[config.mk]
export PLATFORM = ihp-sg13g2
export DESIGN_NAME = vld_sequencer
export DESIGN_NICKNAME = d
export VERILOG_FILES = /design/src/rtl/vld_pkg.sv /design/src/rtl/vld_addr_gen.sv /design/src/rtl/vld_sequencer.sv
export SDC_FILE = /design/constraint.sdc
export NUM_CORES = 1
export LEC_CHECK = 0
export ABC_AREA = 1
export BUFFER_PORTS_ARGS = -buffer_cell sg13g2_buf_2
export CAP_MARGIN = 20
export CORE_MARGIN = 25
export CORE_UTILIZATION = 35
export CTS_BUF_LIST = sg13g2_buf_16
export CTS_CLUSTER_DIAMETER = 60
export DETAILED_ROUTE_END_ITERATION = 8
export PLACE_DENSITY = 0.58
export SETUP_SLACK_MARGIN = 0.05
export SLEW_MARGIN = 5
export SYNTH_ARGS = -nofsm -noshare
export SYNTH_HDL_FRONTEND = slang
export SYNTH_SLANG_ARGS = --single-unit
[constraint.sdc]
create_clock -name Clk1 -period 1.8 [get_ports Clk1]
set_clock_uncertainty 0.15 [all_clocks]
set_input_delay 0.36 -clock Clk1 [delete_from_list [all_inputs] [get_ports Clk1]]
set_output_delay 0.36 -clock Clk1 [all_outputs]
set_load 0.02 [all_outputs]
[src/rtl/vld_pkg.sv]
// Shared types and constants for the vector-load sequencer.
package vld_pkg;

  localparam int DATA_W   = 16;
  localparam int NUM_ELEM = 16;
  localparam int VEC_W    = NUM_ELEM * DATA_W;

  typedef enum logic [1:0] {
    IDLE = 2'd0,
    REQ  = 2'd1,
    WAIT = 2'd2,
    DONE = 2'd3
  } state_t;

  // Width needed to hold values 0..n-1, never less than one bit.
  function automatic int idx_width(input int n);
    return (n > 1) ? $clog2(n) : 1;
  endfunction

endpackage

[src/rtl/vld_addr_gen.sv]
// Element address register: loads base/stride at acceptance, then steps by
// the latched stride with 16-bit wrap-around.
module vld_addr_gen
  import vld_pkg::*;
#(
  parameter int ADDR_W = DATA_W
) (
  input  logic              Clk1,
  input  logic              Reset,
  input  logic              load,
  input  logic              step,
  input  logic [ADDR_W-1:0] base,
  input  logic [ADDR_W-1:0] stride,
  output logic [ADDR_W-1:0] addr
);

  logic [ADDR_W-1:0] stride_q;

  // NOTE: sequential state is written with <= so every register samples
  // pre-edge values regardless of process ordering.
  always_ff @(posedge Clk1) begin
    if (Reset) begin
      addr     <= '0;
      stride_q <= '0;
    end else if (load) begin
      addr     <= base;
      stride_q <= stride;
    end else if (step) begin
      addr     <= addr + stride_q;
    end
  end

endmodule

[src/rtl/vld_sequencer.sv]
// Vector-load sequencer: issues NUM_ELEM single-word reads and packs them
// into one vector. Define VLD_STRIDE_EN to add a stride input port.
module vld_sequencer #(
  parameter int NUM_ELEM   = vld_pkg::NUM_ELEM,
  parameter int DATA_W     = vld_pkg::DATA_W,
  parameter int RD_LATENCY = 1
) (
  input  logic                         Clk1,
  input  logic                         Reset,
  input  logic                         start,
  input  logic [15:0]                  base_addr,
`ifdef VLD_STRIDE_EN
  input  logic [15:0]                  stride,
`endif
  input  logic [DATA_W-1:0]            mem_data_in,
  output logic [15:0]                  mem_addr,
  output logic                         mem_rd,
  output logic [NUM_ELEM*DATA_W-1:0]   vec_data,
  output logic                         busy,
  output logic                         done
);

  import vld_pkg::*;

  localparam int IDX_W = idx_width(NUM_ELEM);
  localparam int LAT_W = idx_width(RD_LATENCY);
  localparam logic [IDX_W-1:0] LAST_IDX = IDX_W'(NUM_ELEM - 1);
  localparam logic [LAT_W-1:0] LAT_LOAD = LAT_W'(RD_LATENCY - 1);

  state_t           state, state_d;
  logic [IDX_W-1:0] index;
  logic [LAT_W-1:0] lat_cnt;
  logic             armed;
  logic             load, step, capture;
  logic [15:0]      stride_val;

`ifdef VLD_STRIDE_EN
  assign stride_val = stride;
`else
  assign stride_val = 16'd1;
`endif

  vld_addr_gen #(.ADDR_W(16)) u_addr_gen (
    .Clk1   (Clk1),
    .Reset  (Reset),
    .load   (load),
    .step   (step),
    .base   (base_addr),
    .stride (stride_val),
    .addr   (mem_addr)
  );

  always_ff @(posedge Clk1) begin
    if (Reset) state <= IDLE;
    else       state <= state_d;
  end

  // NOTE: every output of this block gets a default first, so no path
  // through the case can leave a signal unassigned and infer a latch.
  always_comb begin
    state_d = state;
    load    = 1'b0;
    step    = 1'b0;
    capture = 1'b0;
    case (state)
      IDLE: if (start && armed) begin
        load    = 1'b1;
        state_d = REQ;
      end
      REQ:  state_d = WAIT;
      WAIT: if (lat_cnt == '0) begin
        capture = 1'b1;
        if (index == LAST_IDX) begin
          state_d = DONE;
        end else begin
          step    = 1'b1;
          state_d = REQ;
        end
      end
      DONE:    state_d = IDLE;
      default: state_d = IDLE;
    endcase
  end

  // Strobes decode straight from the state register.
  assign mem_rd = (state == REQ);
  assign done   = (state == DONE);
  assign busy   = (state != IDLE);

  // NOTE: vec_data is a flat register, not a RAM, so it is reset along with
  // the control state; an aborted load must read back as all zeros.
  always_ff @(posedge Clk1) begin
    if (Reset) begin
      index    <= '0;
      lat_cnt  <= '0;
      armed    <= 1'b1;
      vec_data <= '0;
    end else begin
      if (load) begin
        index    <= '0;
        vec_data <= '0;
      end
      // Only a visible drop of start re-arms, so a held request runs once.
      if (state == IDLE && !start) armed <= 1'b1;
      if (state == DONE)           armed <= 1'b0;
      if (state == REQ)
        lat_cnt <= LAT_LOAD;
      else if (state == WAIT && lat_cnt != '0)
        lat_cnt <= lat_cnt - 1'b1;
      if (capture) vec_data[index*DATA_W +: DATA_W] <= mem_data_in;
      if (step)    index <= index + 1'b1;
    end
  end

endmodule

==> flow_results.xml, run 1 <==
<?xml version="1.0" encoding="UTF-8"?>
<metrics>
  <group name="outcome">
    <metric name="outcome" unit="">completed</metric>
  </group>
  <group name="power">
    <metric name="peakVddDrop" unit="mV">13.18</metric>
    <metric name="power_per_cell_area" unit="mW/mm²">517.0</metric>
    <metric name="power.static_leakage" unit="µW">2.211</metric>
  </group>
  <group name="worst_hold_path">
    <metric name="worstHoldPathType" unit="">input pin to flop</metric>
    <metric name="hold_end" unit="">armed$_SDFFE_PP1P_</metric>
    <metric name="hold_start" unit="">start</metric>
    <metric name="min_delay_path_depth" unit="">2</metric>
  </group>
  <group name="timing">
    <metric name="whs" unit="ns">0.1119</metric>
    <metric name="max_slew.worst_pin.slew" unit="ns">0.3084</metric>
    <metric name="setup_ws" unit="ns">0.01757</metric>
    <metric name="min_period_over_period" unit="">0.9902</metric>
    <metric name="timing.final.max_slew_violations" unit="">0</metric>
    <metric name="rsz0062_at_grt" unit="">yes</metric>
    <metric name="slew-limit-headroom" unit="">0.8770</metric>
    <metric name="final_hold_viol_count" unit="">0</metric>
    <metric name="drv_fanout" unit="">0</metric>
    <metric name="min_cycle_time_layout" unit="ns">1.782</metric>
    <metric name="finalSetupViolations" unit="">0</metric>
    <metric name="achievable-frequency" unit="MHz">561.0</metric>
  </group>
  <group name="drt">
    <metric name="dr_total_vias" unit="">11876</metric>
    <metric name="drt-pass1-iter-count" unit="">5</metric>
    <metric name="post-route-drc-count" unit="">0</metric>
    <metric name="drt-vias-per-instance" unit="">5.581</metric>
    <metric name="ant_nets" unit="">0</metric>
    <metric name="metal4RoutedLength" unit="µm">1799</metric>
    <metric name="postRouteWirelength" unit="µm">69470</metric>
    <metric name="route.metal3.wl" unit="µm">31220</metric>
    <metric name="route.layer.metal2.wl" unit="µm">36420</metric>
    <metric name="initialDrtViolationCount" unit="">785</metric>
    <metric name="routed_wire_length_per_instance" unit="µm">32.65</metric>
  </group>
  <group name="worst_setup_path">
    <metric name="cp.buffers_inverters" unit="">11</metric>
    <metric name="path_max_fanout" unit="">3</metric>
    <metric name="regToRegEndpoint" unit="">u_addr_gen.addr[6]$_SDFFE_PP0P_</metric>
    <metric name="cp_slowest_stage_delay" unit="ns">0.20</metric>
    <metric name="cp-start-kind" unit="">flop</metric>
    <metric name="crit_path_end_kind" unit="">flop</metric>
    <metric name="crit_chain" unit="">nand2_2 &gt; nor3_2 &gt; nand4_1 &gt; buf_2 &gt; buf_1 &gt; buf_1 &gt; buf_1 &gt; buf_1 &gt; buf_1 &gt; buf_1 &gt; buf_1 &gt; buf_1 &gt; buf_1 &gt; inv_1 &gt; a21oi_1 &gt; a221oi_1</metric>
    <metric name="ff2ff_setup_slack" unit="ns">0.02</metric>
    <metric name="worstSetupStartpoint" unit="">u_addr_gen.addr[0]$_SDFFE_PP0P_</metric>
    <metric name="r2r.worst_path.cells" unit="">16</metric>
    <metric name="crit_path_top_delay_cell" unit="">dfrbpq_2</metric>
    <metric name="crit_type" unit="">flop to flop</metric>
    <metric name="critPathRequiredTime" unit="ns">1.77</metric>
    <metric name="arrival" unit="ns">1.76</metric>
    <metric name="ff_to_ff_start" unit="">u_addr_gen.addr[0]$_SDFFE_PP0P_</metric>
    <metric name="worst_path_most_repeated_cell" unit="">buf_1</metric>
    <metric name="path_delay_family" unit="">buffers and inverters</metric>
  </group>
  <group name="finish">
    <metric name="finish.cell_count_without_fillers" unit="">2128</metric>
    <metric name="finish.instance_area" unit="mm²">0.03170</metric>
    <metric name="utilization" unit="">0.4920</metric>
    <metric name="share_of_post_route_cells_with_drive_strength_above_1" unit="">0.2274</metric>
    <metric name="antenna_cells_inserted" unit="">0</metric>
    <metric name="fill_cells" unit="">3817</metric>
    <metric name="multi_input_area" unit="mm²">0.007767</metric>
    <metric name="seqCellArea" unit="mm²">0.01377</metric>
    <metric name="finish.net_count" unit="">2138</metric>
    <metric name="syn_to_final_growth" unit="%">39.31</metric>
  </group>
  <group name="grt">
    <metric name="grt.overflow.total" unit="">0</metric>
    <metric name="gr-usage-all-layers" unit="">0.09418</metric>
    <metric name="grt_first_pass_wirelength" unit="µm">98220</metric>
    <metric name="antenna_found_initial" unit="">0</metric>
    <metric name="maximum_number_of_pins_on_one_net_before_global_route_repair" unit="">9</metric>
    <metric name="grt_pass1_vias" unit="">12093</metric>
  </group>
  <group name="clock_tree">
    <metric name="clk_pin_slew" unit="ns">0.02</metric>
    <metric name="worstSkewPairLatency" unit="ns">0.27</metric>
    <metric name="cts.root.buffer_cell" unit="">buf_16</metric>
    <metric name="cts_max_path_buffers" unit="">3</metric>
    <metric name="clock_sinks" unit="">281</metric>
    <metric name="cts_tree" unit="">done</metric>
    <metric name="cts-htree-levels" unit="">3</metric>
    <metric name="cts_bufs_inserted" unit="">51</metric>
  </group>
  <group name="floorplanning">
    <metric name="top_level_port_count" unit="">310</metric>
    <metric name="num_rows" unit="">67</metric>
    <metric name="die_y" unit="µm">305.0</metric>
    <metric name="starting_density_of_the_core" unit="">0.3532</metric>
    <metric name="fp.dieArea" unit="mm²">0.09301</metric>
    <metric name="taps" unit="">0</metric>
    <metric name="core_box_area" unit="mm²">0.06443</metric>
    <metric name="floorplan.die.width" unit="µm">305.0</metric>
  </group>
  <group name="yosys">
    <metric name="ys_seq_area_frac" unit="">0.6050</metric>
    <metric name="post_synth_inst_count" unit="">1334</metric>
    <metric name="synthDistinctLibCells" unit="">28</metric>
    <metric name="ys_ff_latch" unit="">281</metric>
    <metric name="syn-cell-area" unit="mm²">0.02275</metric>
    <metric name="dominantRegCellSynth" unit="">dfrbpq_1</metric>
    <metric name="mean_instance_size_in_the_synthesized_netlist" unit="µm²">17.06</metric>
    <metric name="yosysWarnings" unit="">1</metric>
  </group>
  <group name="placed_design">
    <metric name="gp_congestion" unit="">0.5637</metric>
    <metric name="hpwlAfterDp" unit="µm">54910</metric>
    <metric name="numPlacedInstances" unit="">2019</metric>
    <metric name="dpl-instance-area" unit="mm²">0.02843</metric>
    <metric name="io_buffers" unit="">309</metric>
    <metric name="dpl_ws" unit="ns">0.002019</metric>
  </group>
  <group name="flow_run">
    <metric name="max-cap-violations" unit="">0</metric>
  </group>
</metrics>
## through the flow
step                TNS, ns  power [µW]
floorplan                 0        8997
global placement    -0.6495        9300
detailed placement        0        9304
CTS                       0       16400
global route        -0.4514       16740
finish                    0       16390
## worst max-delay path by stage
| stage | end | cells past startpoint |
|---|---|---|
| floorplan | u_addr_gen.addr[15]$_SDFFE_PP0P_ | 11 |
| global placement | vec_data[187]$_SDFF_PP0_ | 9 |
| detailed placement | vec_data[154]$_SDFF_PP0_ | 9 |
| CTS | vec_data[107]$_SDFF_PP0_ | 8 |
| global route | u_addr_gen.addr[3]$_SDFFE_PP0P_ | 16 |
| finish | u_addr_gen.addr[6]$_SDFFE_PP0P_ | 16 |
## placed cells by master (no fill, tap or decap), drive strengths merged
cell type,n
nand2,221
nand4,4
nor4,2
a21oi,246
and3,2
nor2,85
and2,1
buf,627
inv,57
nor2b,16
xnor2,1
a21o,3
o21ai,12
a22oi,49
nand3,199
a221oi,10
nor3,27
nand2b,4
dfrbpq,281
tiehi,281
## layer usage
layer | vias to the layer above | track usage | part of all wire
Metal5 | - | 0 | 0.00040
Metal4 | 5 | 0.0006405 | 0.026
Metal3 | 260 | 0.1536 | 0.45
Metal2 | 5527 | 0.2300 | 0.52
Metal1 | 6084 | - | -
## state kept, by name, indices dropped and copies added, names as in the netlist
name	count
vec_data	256
u_addr_gen.addr	16
index	4
state	2
armed	1
lat_cnt	1
u_addr_gen.stride_q	1
## where the power goes
group | internal, µW | total, µW | switching [µW]
logic | 198 | 717 | 519
registers | 8520 | 8550 | 25.9
clock network | 4900 | 7120 | 2220
total | 13600 | 16400 | 2770
## final cells by class
type,count,share of cell area
Inverter,39,0.007155
Timing Repair Buffer,567,0.1589
Sequential cell,281,0.4343
Multi-Input combinational cell,882,0.2450
Tie cell,281,0.06434
Clock inverter,18,0.004407
Clock buffer,60,0.08586
## cells in the mapped netlist, types with 2 or more instances
master	count	area, µm²
nor2_1	85	616.9
nand3_1	199	1805
inv_1	37	201.4
a221oi_1	10	145.2
buf_1	100	725.8
buf_2	25	226.8
nor4_1	2	21.77
a22oi_1	49	531.6
nand2_1	220	1597
a21oi_1	241	2186
nor3_1	24	217.7
buf_8	5	117.9
nor2b_1	16	145.2
nand2b_1	4	36.29
o21ai_1	12	108.9
nand4_1	4	43.55
a21o_1	3	38.10
dfrbpq_1	281	13770
a21oi_2	5	72.58
and3_1	2	25.40
nor3_2	3	48.99
## repair_timing
| action | in CTS | in global routing |
|---|---|---|
| endpoints found under the setup margin | 66 | 156 |
| setup buffers | 0 | 31 |
| hold buffers | 0 | 0 |
| gates resized for setup | 5 | 44 |
| pin swaps | 0 | 10 |
## logic make-up after synthesis
family | Yosys count | share of synthesized area
xor+xnor | 1 | 0.0006380
simple gates | 561 | 0.2012
other cells | 1 | 0.0003190
buf+inv | 170 | 0.05734
flops | 281 | 0.6050
compound gates | 320 | 0.1355
Note: power is estimated with default switching activity, not from simulation.
==> inputs of run 2 (changes only) <==
- CORE_UTILIZATION: 35 -> 30
- CTS_BUF_LIST: sg13g2_buf_16 -> sg13g2_buf_2 sg13g2_buf_4 sg13g2_buf_8
- GPL_TIMING_DRIVEN: default -> 0
- PLACE_DENSITY: 0.58 -> 0.52
==> run 2 against run 1 <==
  * Final area shrank 1.3%
  * Combinational power grew 17%
  * Fmax grew 2.5%
  * Sequential share of layout area grew 0.60 points
==> flow_results.xml, run 2 (same netlist as run 1, synthesis figures left out) <==
<?xml version="1.0" encoding="UTF-8"?>
<metrics>
  <group name="clock_tree">
    <metric name="clock_sinks" unit="">281</metric>
    <metric name="cts_bufs_inserted" unit="">51</metric>
    <metric name="worstSkewPairLatency" unit="ns">0.30</metric>
    <metric name="cts_tree" unit="">done</metric>
    <metric name="cts.root.buffer_cell" unit="">buf_8</metric>
    <metric name="cts-htree-levels" unit="">3</metric>
    <metric name="clk_pin_slew" unit="ns">0.03</metric>
    <metric name="cts_max_path_buffers" unit="">3</metric>
  </group>
  <group name="grt">
    <metric name="grtUsagemetal4" unit="">0.002772</metric>
    <metric name="grt_first_pass_wirelength" unit="µm">107500</metric>
    <metric name="maximum_number_of_pins_on_one_net_before_global_route_repair" unit="">9</metric>
    <metric name="grt.overflow.total" unit="">0</metric>
    <metric name="grt_busiest_layer" unit="">Metal2</metric>
    <metric name="grt_use_metal2" unit="">0.2174</metric>
    <metric name="antenna_found_initial" unit="">0</metric>
    <metric name="gr-usage-all-layers" unit="">0.09310</metric>
    <metric name="grt_pass1_vias" unit="">12524</metric>
    <metric name="global_route.usage.metal3" unit="">0.1579</metric>
  </group>
  <group name="worst_setup_path">
    <metric name="path_max_fanout" unit="">4</metric>
    <metric name="cp-start-kind" unit="">flop</metric>
    <metric name="arrival" unit="ns">1.77</metric>
    <metric name="crit_type" unit="">flop to flop</metric>
    <metric name="crit_path_end_kind" unit="">flop</metric>
    <metric name="critPathRequiredTime" unit="ns">1.83</metric>
  </group>
  <group name="finish">
    <metric name="finish.cell_count_without_fillers" unit="">2151</metric>
    <metric name="finish.net_count" unit="">2163</metric>
    <metric name="top_regs" unit="">vec_data: 256 flops, u_addr_gen.addr: 16 flops, index: 4 flops</metric>
    <metric name="layout.cells.most_common" unit="">buf_2</metric>
    <metric name="final_cell_mix" unit="">357 x buf_2, 281 x tiehi, 279 x dfrbpq_1, 234 x a21oi_1, 217 x nand2_1</metric>
    <metric name="antenna_cells_inserted" unit="">0</metric>
    <metric name="syn_to_final_growth" unit="%">37.45</metric>
    <metric name="largest-register" unit="">vec_data</metric>
    <metric name="share_of_post_route_cells_with_drive_strength_above_1" unit="">0.2492</metric>
    <metric name="largest_register_ffs" unit="">256</metric>
  </group>
  <group name="power">
    <metric name="peakVddDrop" unit="mV">6.753</metric>
    <metric name="power_per_cell_area" unit="mW/mm²">441.6</metric>
    <metric name="power.static_leakage" unit="µW">2.854</metric>
  </group>
  <group name="drt">
    <metric name="dr_total_vias" unit="">11944</metric>
    <metric name="metal4RoutedLength" unit="µm">1531</metric>
    <metric name="drt-pass1-iter-count" unit="">4</metric>
    <metric name="routed_wire_length_per_instance" unit="µm">36.24</metric>
    <metric name="route.metal3.wl" unit="µm">36300</metric>
    <metric name="ant_nets" unit="">0</metric>
    <metric name="route.layer.metal2.wl" unit="µm">40110</metric>
    <metric name="drt-vias-per-instance" unit="">5.553</metric>
    <metric name="post-route-drc-count" unit="">0</metric>
    <metric name="postRouteWirelength" unit="µm">77940</metric>
    <metric name="initialDrtViolationCount" unit="">555</metric>
  </group>
  <group name="timing">
    <metric name="max_slew.worst_pin.slew" unit="ns">0.3322</metric>
    <metric name="slew-limit-headroom" unit="">0.8675</metric>
    <metric name="whs" unit="ns">0.08456</metric>
    <metric name="min_period_over_period" unit="">0.9659</metric>
    <metric name="achievable-frequency" unit="MHz">575.2</metric>
    <metric name="drv_fanout" unit="">0</metric>
    <metric name="min_cycle_time_layout" unit="ns">1.739</metric>
    <metric name="rsz0062_at_grt" unit="">yes</metric>
    <metric name="finalSetupViolations" unit="">0</metric>
    <metric name="final_hold_viol_count" unit="">0</metric>
    <metric name="timing.final.max_slew_violations" unit="">0</metric>
  </group>
  <group name="floorplanning">
    <metric name="die_y" unit="µm">325.4</metric>
    <metric name="core_box_area" unit="mm²">0.07472</metric>
    <metric name="num_rows" unit="">72</metric>
    <metric name="taps" unit="">0</metric>
    <metric name="fp.dieArea" unit="mm²">0.1059</metric>
    <metric name="top_level_port_count" unit="">310</metric>
    <metric name="floorplan.die.width" unit="µm">325.4</metric>
    <metric name="starting_density_of_the_core" unit="">0.3045</metric>
  </group>
  <group name="placed_design">
    <metric name="numPlacedInstances" unit="">2037</metric>
    <metric name="io_buffers" unit="">308</metric>
    <metric name="gp_congestion" unit="">0.5467</metric>
    <metric name="hpwlAfterDp" unit="µm">62430</metric>
  </group>
  <group name="flow_run">
    <metric name="max-cap-violations" unit="">0</metric>
  </group>
  <group name="worst_hold_path">
    <metric name="worstHoldPathType" unit="">input pin to flop</metric>
  </group>
  <group name="outcome">
    <metric name="outcome" unit="">completed</metric>
  </group>
</metrics>
## run 2: worst paths after layout
path	from	endpoint	slack (ns)	cells after the start
worst max-delay path	u_addr_gen.stride_q[0]$_SDFFE_PP0P_	u_addr_gen.addr[14]$_SDFFE_PP0P_	0.06	13
worst min register to register	vec_data[40]$_SDFF_PP0_	vec_data[40]$_SDFF_PP0_	0.15	2
worst min-delay path	start	armed$_SDFFE_PP1P_	0.08	2
worst max register to register	u_addr_gen.stride_q[0]$_SDFFE_PP0P_	u_addr_gen.addr[14]$_SDFFE_PP0P_	0.06	13
## run 2: layer usage
metal | vias to the layer above | share of wire
Metal3 | 184 | 0.47
Metal1 | 6145 | -
Metal4 | 0 | 0.020
Metal2 | 5615 | 0.51
Metal5 | - | 0
## run 2: area by class of cell
type	count	area (µm²)
Tie cell	281	2039
Clock inverter	13	85.28
Sequential cell	281	13770
Fill cell	4745	43450
Inverter	39	234.1
Buffer	129	1410
Timing Repair Buffer	463	4449
Clock buffer	63	1486
Multi-Input combinational cell	882	7802
## run 2: repair_timing
action	in CTS	in global routing
resized for setup	131	67
hold endpoints to repair	0	0
setup buffers	15	25
hold buffers	0	0
pin swaps	7	27
setup endpoints to repair	261	214
## run 2: per-stage QoR
step	total power (µW)	cell area, µm²	TNS (ns)	util	worst slack, ns
after floorplan	8997	24790	0	-	0.1824
after global placement	9290	27580	-27.78	0.3691	-0.2141
after detailed placement	9352	28420	-107.24	0.3803	-0.8592
after CTS	13810	30660	0	0.4103	0.04375
after global routing	14200	31270	-0.1051	0.4185	-0.04235
final	13810	31270	0	0.4185	0.06145
## run 2: where the power goes
part	internal, µW	total, µW	switching [µW]
clock	2600	4440	1840
sequential	8510	8530	24.4
combinational	265	841	576
## run 2: worst max-delay path: stages (launching register included)
cell,delay [ns]
dfrbpq_1,0.19
nand2_2,0.07
nor3_2,0.16
nand4_1,0.15
buf_4,0.11
nor3_2,0.09
nand4_1,0.11
buf_2,0.12
nor3_2,0.14
buf_1,0.11
nand2_2,0.05
nand2b_1,0.04
nand3_1,0.07
a21oi_1,0.07
==> inputs of run 3 (changes only) <==
- clock period: 1.8 -> 1.75 ns (I/O delays scaled with it)
==> run 3 against run 2 <==
  * Global-route usage about the same
  * Die area unchanged
  * Clock power up 3%
  * First-iteration DRC count up 6.7%
  * Register-to-register slack about the same
  * Non-clock buffer count up 13
==> flow_results.xml, run 3 (same netlist as run 1, synthesis figures left out) <==
<?xml version="1.0" encoding="UTF-8"?>
<metrics>
  <group name="drt">
    <metric name="drt-pass1-iter-count" unit="">4</metric>
    <metric name="initialDrtViolationCount" unit="">592</metric>
    <metric name="routed_wire_length_per_instance" unit="µm">36.07</metric>
    <metric name="postRouteWirelength" unit="µm">78050</metric>
    <metric name="post-route-drc-count" unit="">0</metric>
    <metric name="dr_total_vias" unit="">11925</metric>
    <metric name="drt-vias-per-instance" unit="">5.511</metric>
    <metric name="ant_nets" unit="">0</metric>
  </group>
  <group name="clock_tree">
    <metric name="worstSkewPairLatency" unit="ns">0.30</metric>
    <metric name="cts_bufs_inserted" unit="">51</metric>
    <metric name="cts_max_path_buffers" unit="">3</metric>
    <metric name="cts-htree-levels" unit="">3</metric>
    <metric name="clk_pin_slew" unit="ns">0.03</metric>
    <metric name="cts.root.buffer_cell" unit="">buf_8</metric>
    <metric name="clock_sinks" unit="">281</metric>
    <metric name="cts_tree" unit="">done</metric>
    <metric name="hold_buffers" unit="">0</metric>
  </group>
  <group name="floorplanning">
    <metric name="starting_density_of_the_core" unit="">0.3045</metric>
    <metric name="top_level_port_count" unit="">310</metric>
    <metric name="num_rows" unit="">72</metric>
    <metric name="core_box_area" unit="mm²">0.07472</metric>
    <metric name="floorplan.die.width" unit="µm">325.4</metric>
    <metric name="fp.dieArea" unit="mm²">0.1059</metric>
    <metric name="die_y" unit="µm">325.4</metric>
    <metric name="taps" unit="">0</metric>
  </group>
  <group name="flow_run">
    <metric name="max-cap-violations" unit="">0</metric>
  </group>
  <group name="worst_setup_path">
    <metric name="crit_path_end_kind" unit="">flop</metric>
    <metric name="arrival" unit="ns">1.71</metric>
    <metric name="cp-start-kind" unit="">flop</metric>
    <metric name="crit_type" unit="">flop to flop</metric>
    <metric name="path_max_fanout" unit="">4</metric>
    <metric name="critPathRequiredTime" unit="ns">1.78</metric>
  </group>
  <group name="timing">
    <metric name="slew-limit-headroom" unit="">0.8655</metric>
    <metric name="drv_fanout" unit="">0</metric>
    <metric name="finalSetupViolations" unit="">0</metric>
    <metric name="whs" unit="ns">0.07591</metric>
    <metric name="achievable-frequency" unit="MHz">593.6</metric>
    <metric name="min_cycle_time_layout" unit="ns">1.685</metric>
    <metric name="min_period_over_period" unit="">0.9627</metric>
    <metric name="final_hold_viol_count" unit="">0</metric>
    <metric name="rsz0062_at_grt" unit="">yes</metric>
    <metric name="timing.final.max_slew_violations" unit="">0</metric>
    <metric name="max_slew.worst_pin.slew" unit="ns">0.3373</metric>
  </group>
  <group name="placed_design">
    <metric name="dpl-instance-area" unit="mm²">0.02842</metric>
    <metric name="io_buffers" unit="">308</metric>
    <metric name="hpwlAfterDp" unit="µm">62430</metric>
    <metric name="numPlacedInstances" unit="">2037</metric>
    <metric name="gp_congestion" unit="">0.5467</metric>
  </group>
  <group name="power">
    <metric name="peakVddDrop" unit="mV">7.321</metric>
    <metric name="total_power" unit="µW">14240</metric>
    <metric name="power.static_leakage" unit="µW">2.843</metric>
    <metric name="power_per_cell_area" unit="mW/mm²">449.7</metric>
  </group>
  <group name="grt">
    <metric name="gr-usage-all-layers" unit="">0.09316</metric>
    <metric name="grt.overflow.total" unit="">0</metric>
    <metric name="antenna_found_initial" unit="">0</metric>
    <metric name="grt_pass1_vias" unit="">12548</metric>
    <metric name="grt_first_pass_wirelength" unit="µm">107600</metric>
    <metric name="maximum_number_of_pins_on_one_net_before_global_route_repair" unit="">9</metric>
  </group>
  <group name="finish">
    <metric name="layout.cells.most_common" unit="">buf_2</metric>
    <metric name="finish.net_count" unit="">2176</metric>
    <metric name="largest_register_ffs" unit="">256</metric>
    <metric name="final_cell_mix" unit="">353 x buf_2, 281 x tiehi, 276 x dfrbpq_1, 232 x a21oi_1, 216 x nand2_1</metric>
    <metric name="finish.instance_area" unit="mm²">0.03167</metric>
    <metric name="syn_to_final_growth" unit="%">39.18</metric>
    <metric name="fill_cells" unit="">4713</metric>
    <metric name="largest-register" unit="">vec_data</metric>
    <metric name="share_of_post_route_cells_with_drive_strength_above_1" unit="">0.2560</metric>
    <metric name="finish.cell_count_without_fillers" unit="">2164</metric>
    <metric name="utilization" unit="">0.4238</metric>
    <metric name="top_regs" unit="">vec_data: 256 flops, u_addr_gen.addr: 16 flops, index: 4 flops</metric>
    <metric name="antenna_cells_inserted" unit="">0</metric>
  </group>
  <group name="worst_hold_path">
    <metric name="worstHoldPathType" unit="">input pin to flop</metric>
  </group>
  <group name="outcome">
    <metric name="outcome" unit="">completed</metric>
  </group>
</metrics>
[run 3: cell count changes in the layout (fill, tap and decap cells not counted), moves of 4 or more]
cell,before,now
buf_16,6,10
buf_4,27,31
buf_8,93,99
buf_2,357,353
[run 3: where the power goes]
group          switching, µW  total (µW)  internal [µW]
registers               25.5        8780           8750
logic                    600         909            308
clock network           1880        4560           2670
[run 3: worst max-delay path: stages, from the launching register on]
cell and delay (ns):
dfrbpq_1 0.19, nand2_2 0.07, nor3_2 0.11, nand4_1 0.19
nor3_2 0.14, nand4_1 0.11, buf_2 0.12, nor3_2 0.14
buf_1 0.11, nand2_2 0.05, nand2b_1 0.04, nand3_1 0.07
a21oi_1 0.07
[run 3: layer usage]
| layer | track usage | vias to the layer above | wire [µm] |
|---|---|---|---|
| Metal3 | 0.1578 | 158 | 36350 |
| Metal1 | - | 6163 | - |
| Metal2 | 0.2179 | 5604 | 40360 |
| Metal5 | 0 | - | 0 |
| Metal4 | 0.002772 | 0 | 1336 |
[run 3: through the flow]
| step | setup TNS (ns) | setup slack (ns) |
|---|---|---|
| after global placement | -38.01 | -0.2541 |
| final | 0 | 0.06532 |
| after global routing | -0.1271 | -0.04785 |
| after CTS | 0 | 0.03927 |
| after detailed placement | -118.96 | -0.9092 |
| after floorplan | 0 | 0.1324 |
[run 3: final timing paths]
check	startpoint	end	slack [ns]	cells past startpoint
hold reg to reg	vec_data[40]$_SDFF_PP0_	vec_data[40]$_SDFF_PP0_	0.15	2
setup / recovery	u_addr_gen.stride_q[0]$_SDFFE_PP0P_	u_addr_gen.addr[14]$_SDFFE_PP0P_	0.07	12
setup reg to reg	u_addr_gen.stride_q[0]$_SDFFE_PP0P_	u_addr_gen.addr[14]$_SDFFE_PP0P_	0.07	12
hold / removal	start	armed$_SDFFE_PP1P_	0.08	2
[run 3: timing repair]
action                                  4_1_cts  5_1_grt
endpoints found under the setup margin      263      234
pin swaps                                    14       30
gates resized for setup                     148       96
setup buffers                                22       32
endpoints found under the hold margin         0        0
[run 3: layout make-up]
class | instances | area, µm² | share of cell area
tie | 281 | 2039 | 0.06440
clock buffer | 63 | 1486 | 0.04692
clock inverter | 13 | 85.28 | 0.002693
inverter | 39 | 241.3 | 0.007620
sequential | 281 | 13770 | 0.4350
timing repair buffer | 477 | 4710 | 0.1487
multi-input combinational | 882 | 7816 | 0.2468
buffer | 128 | 1515 | 0.04784
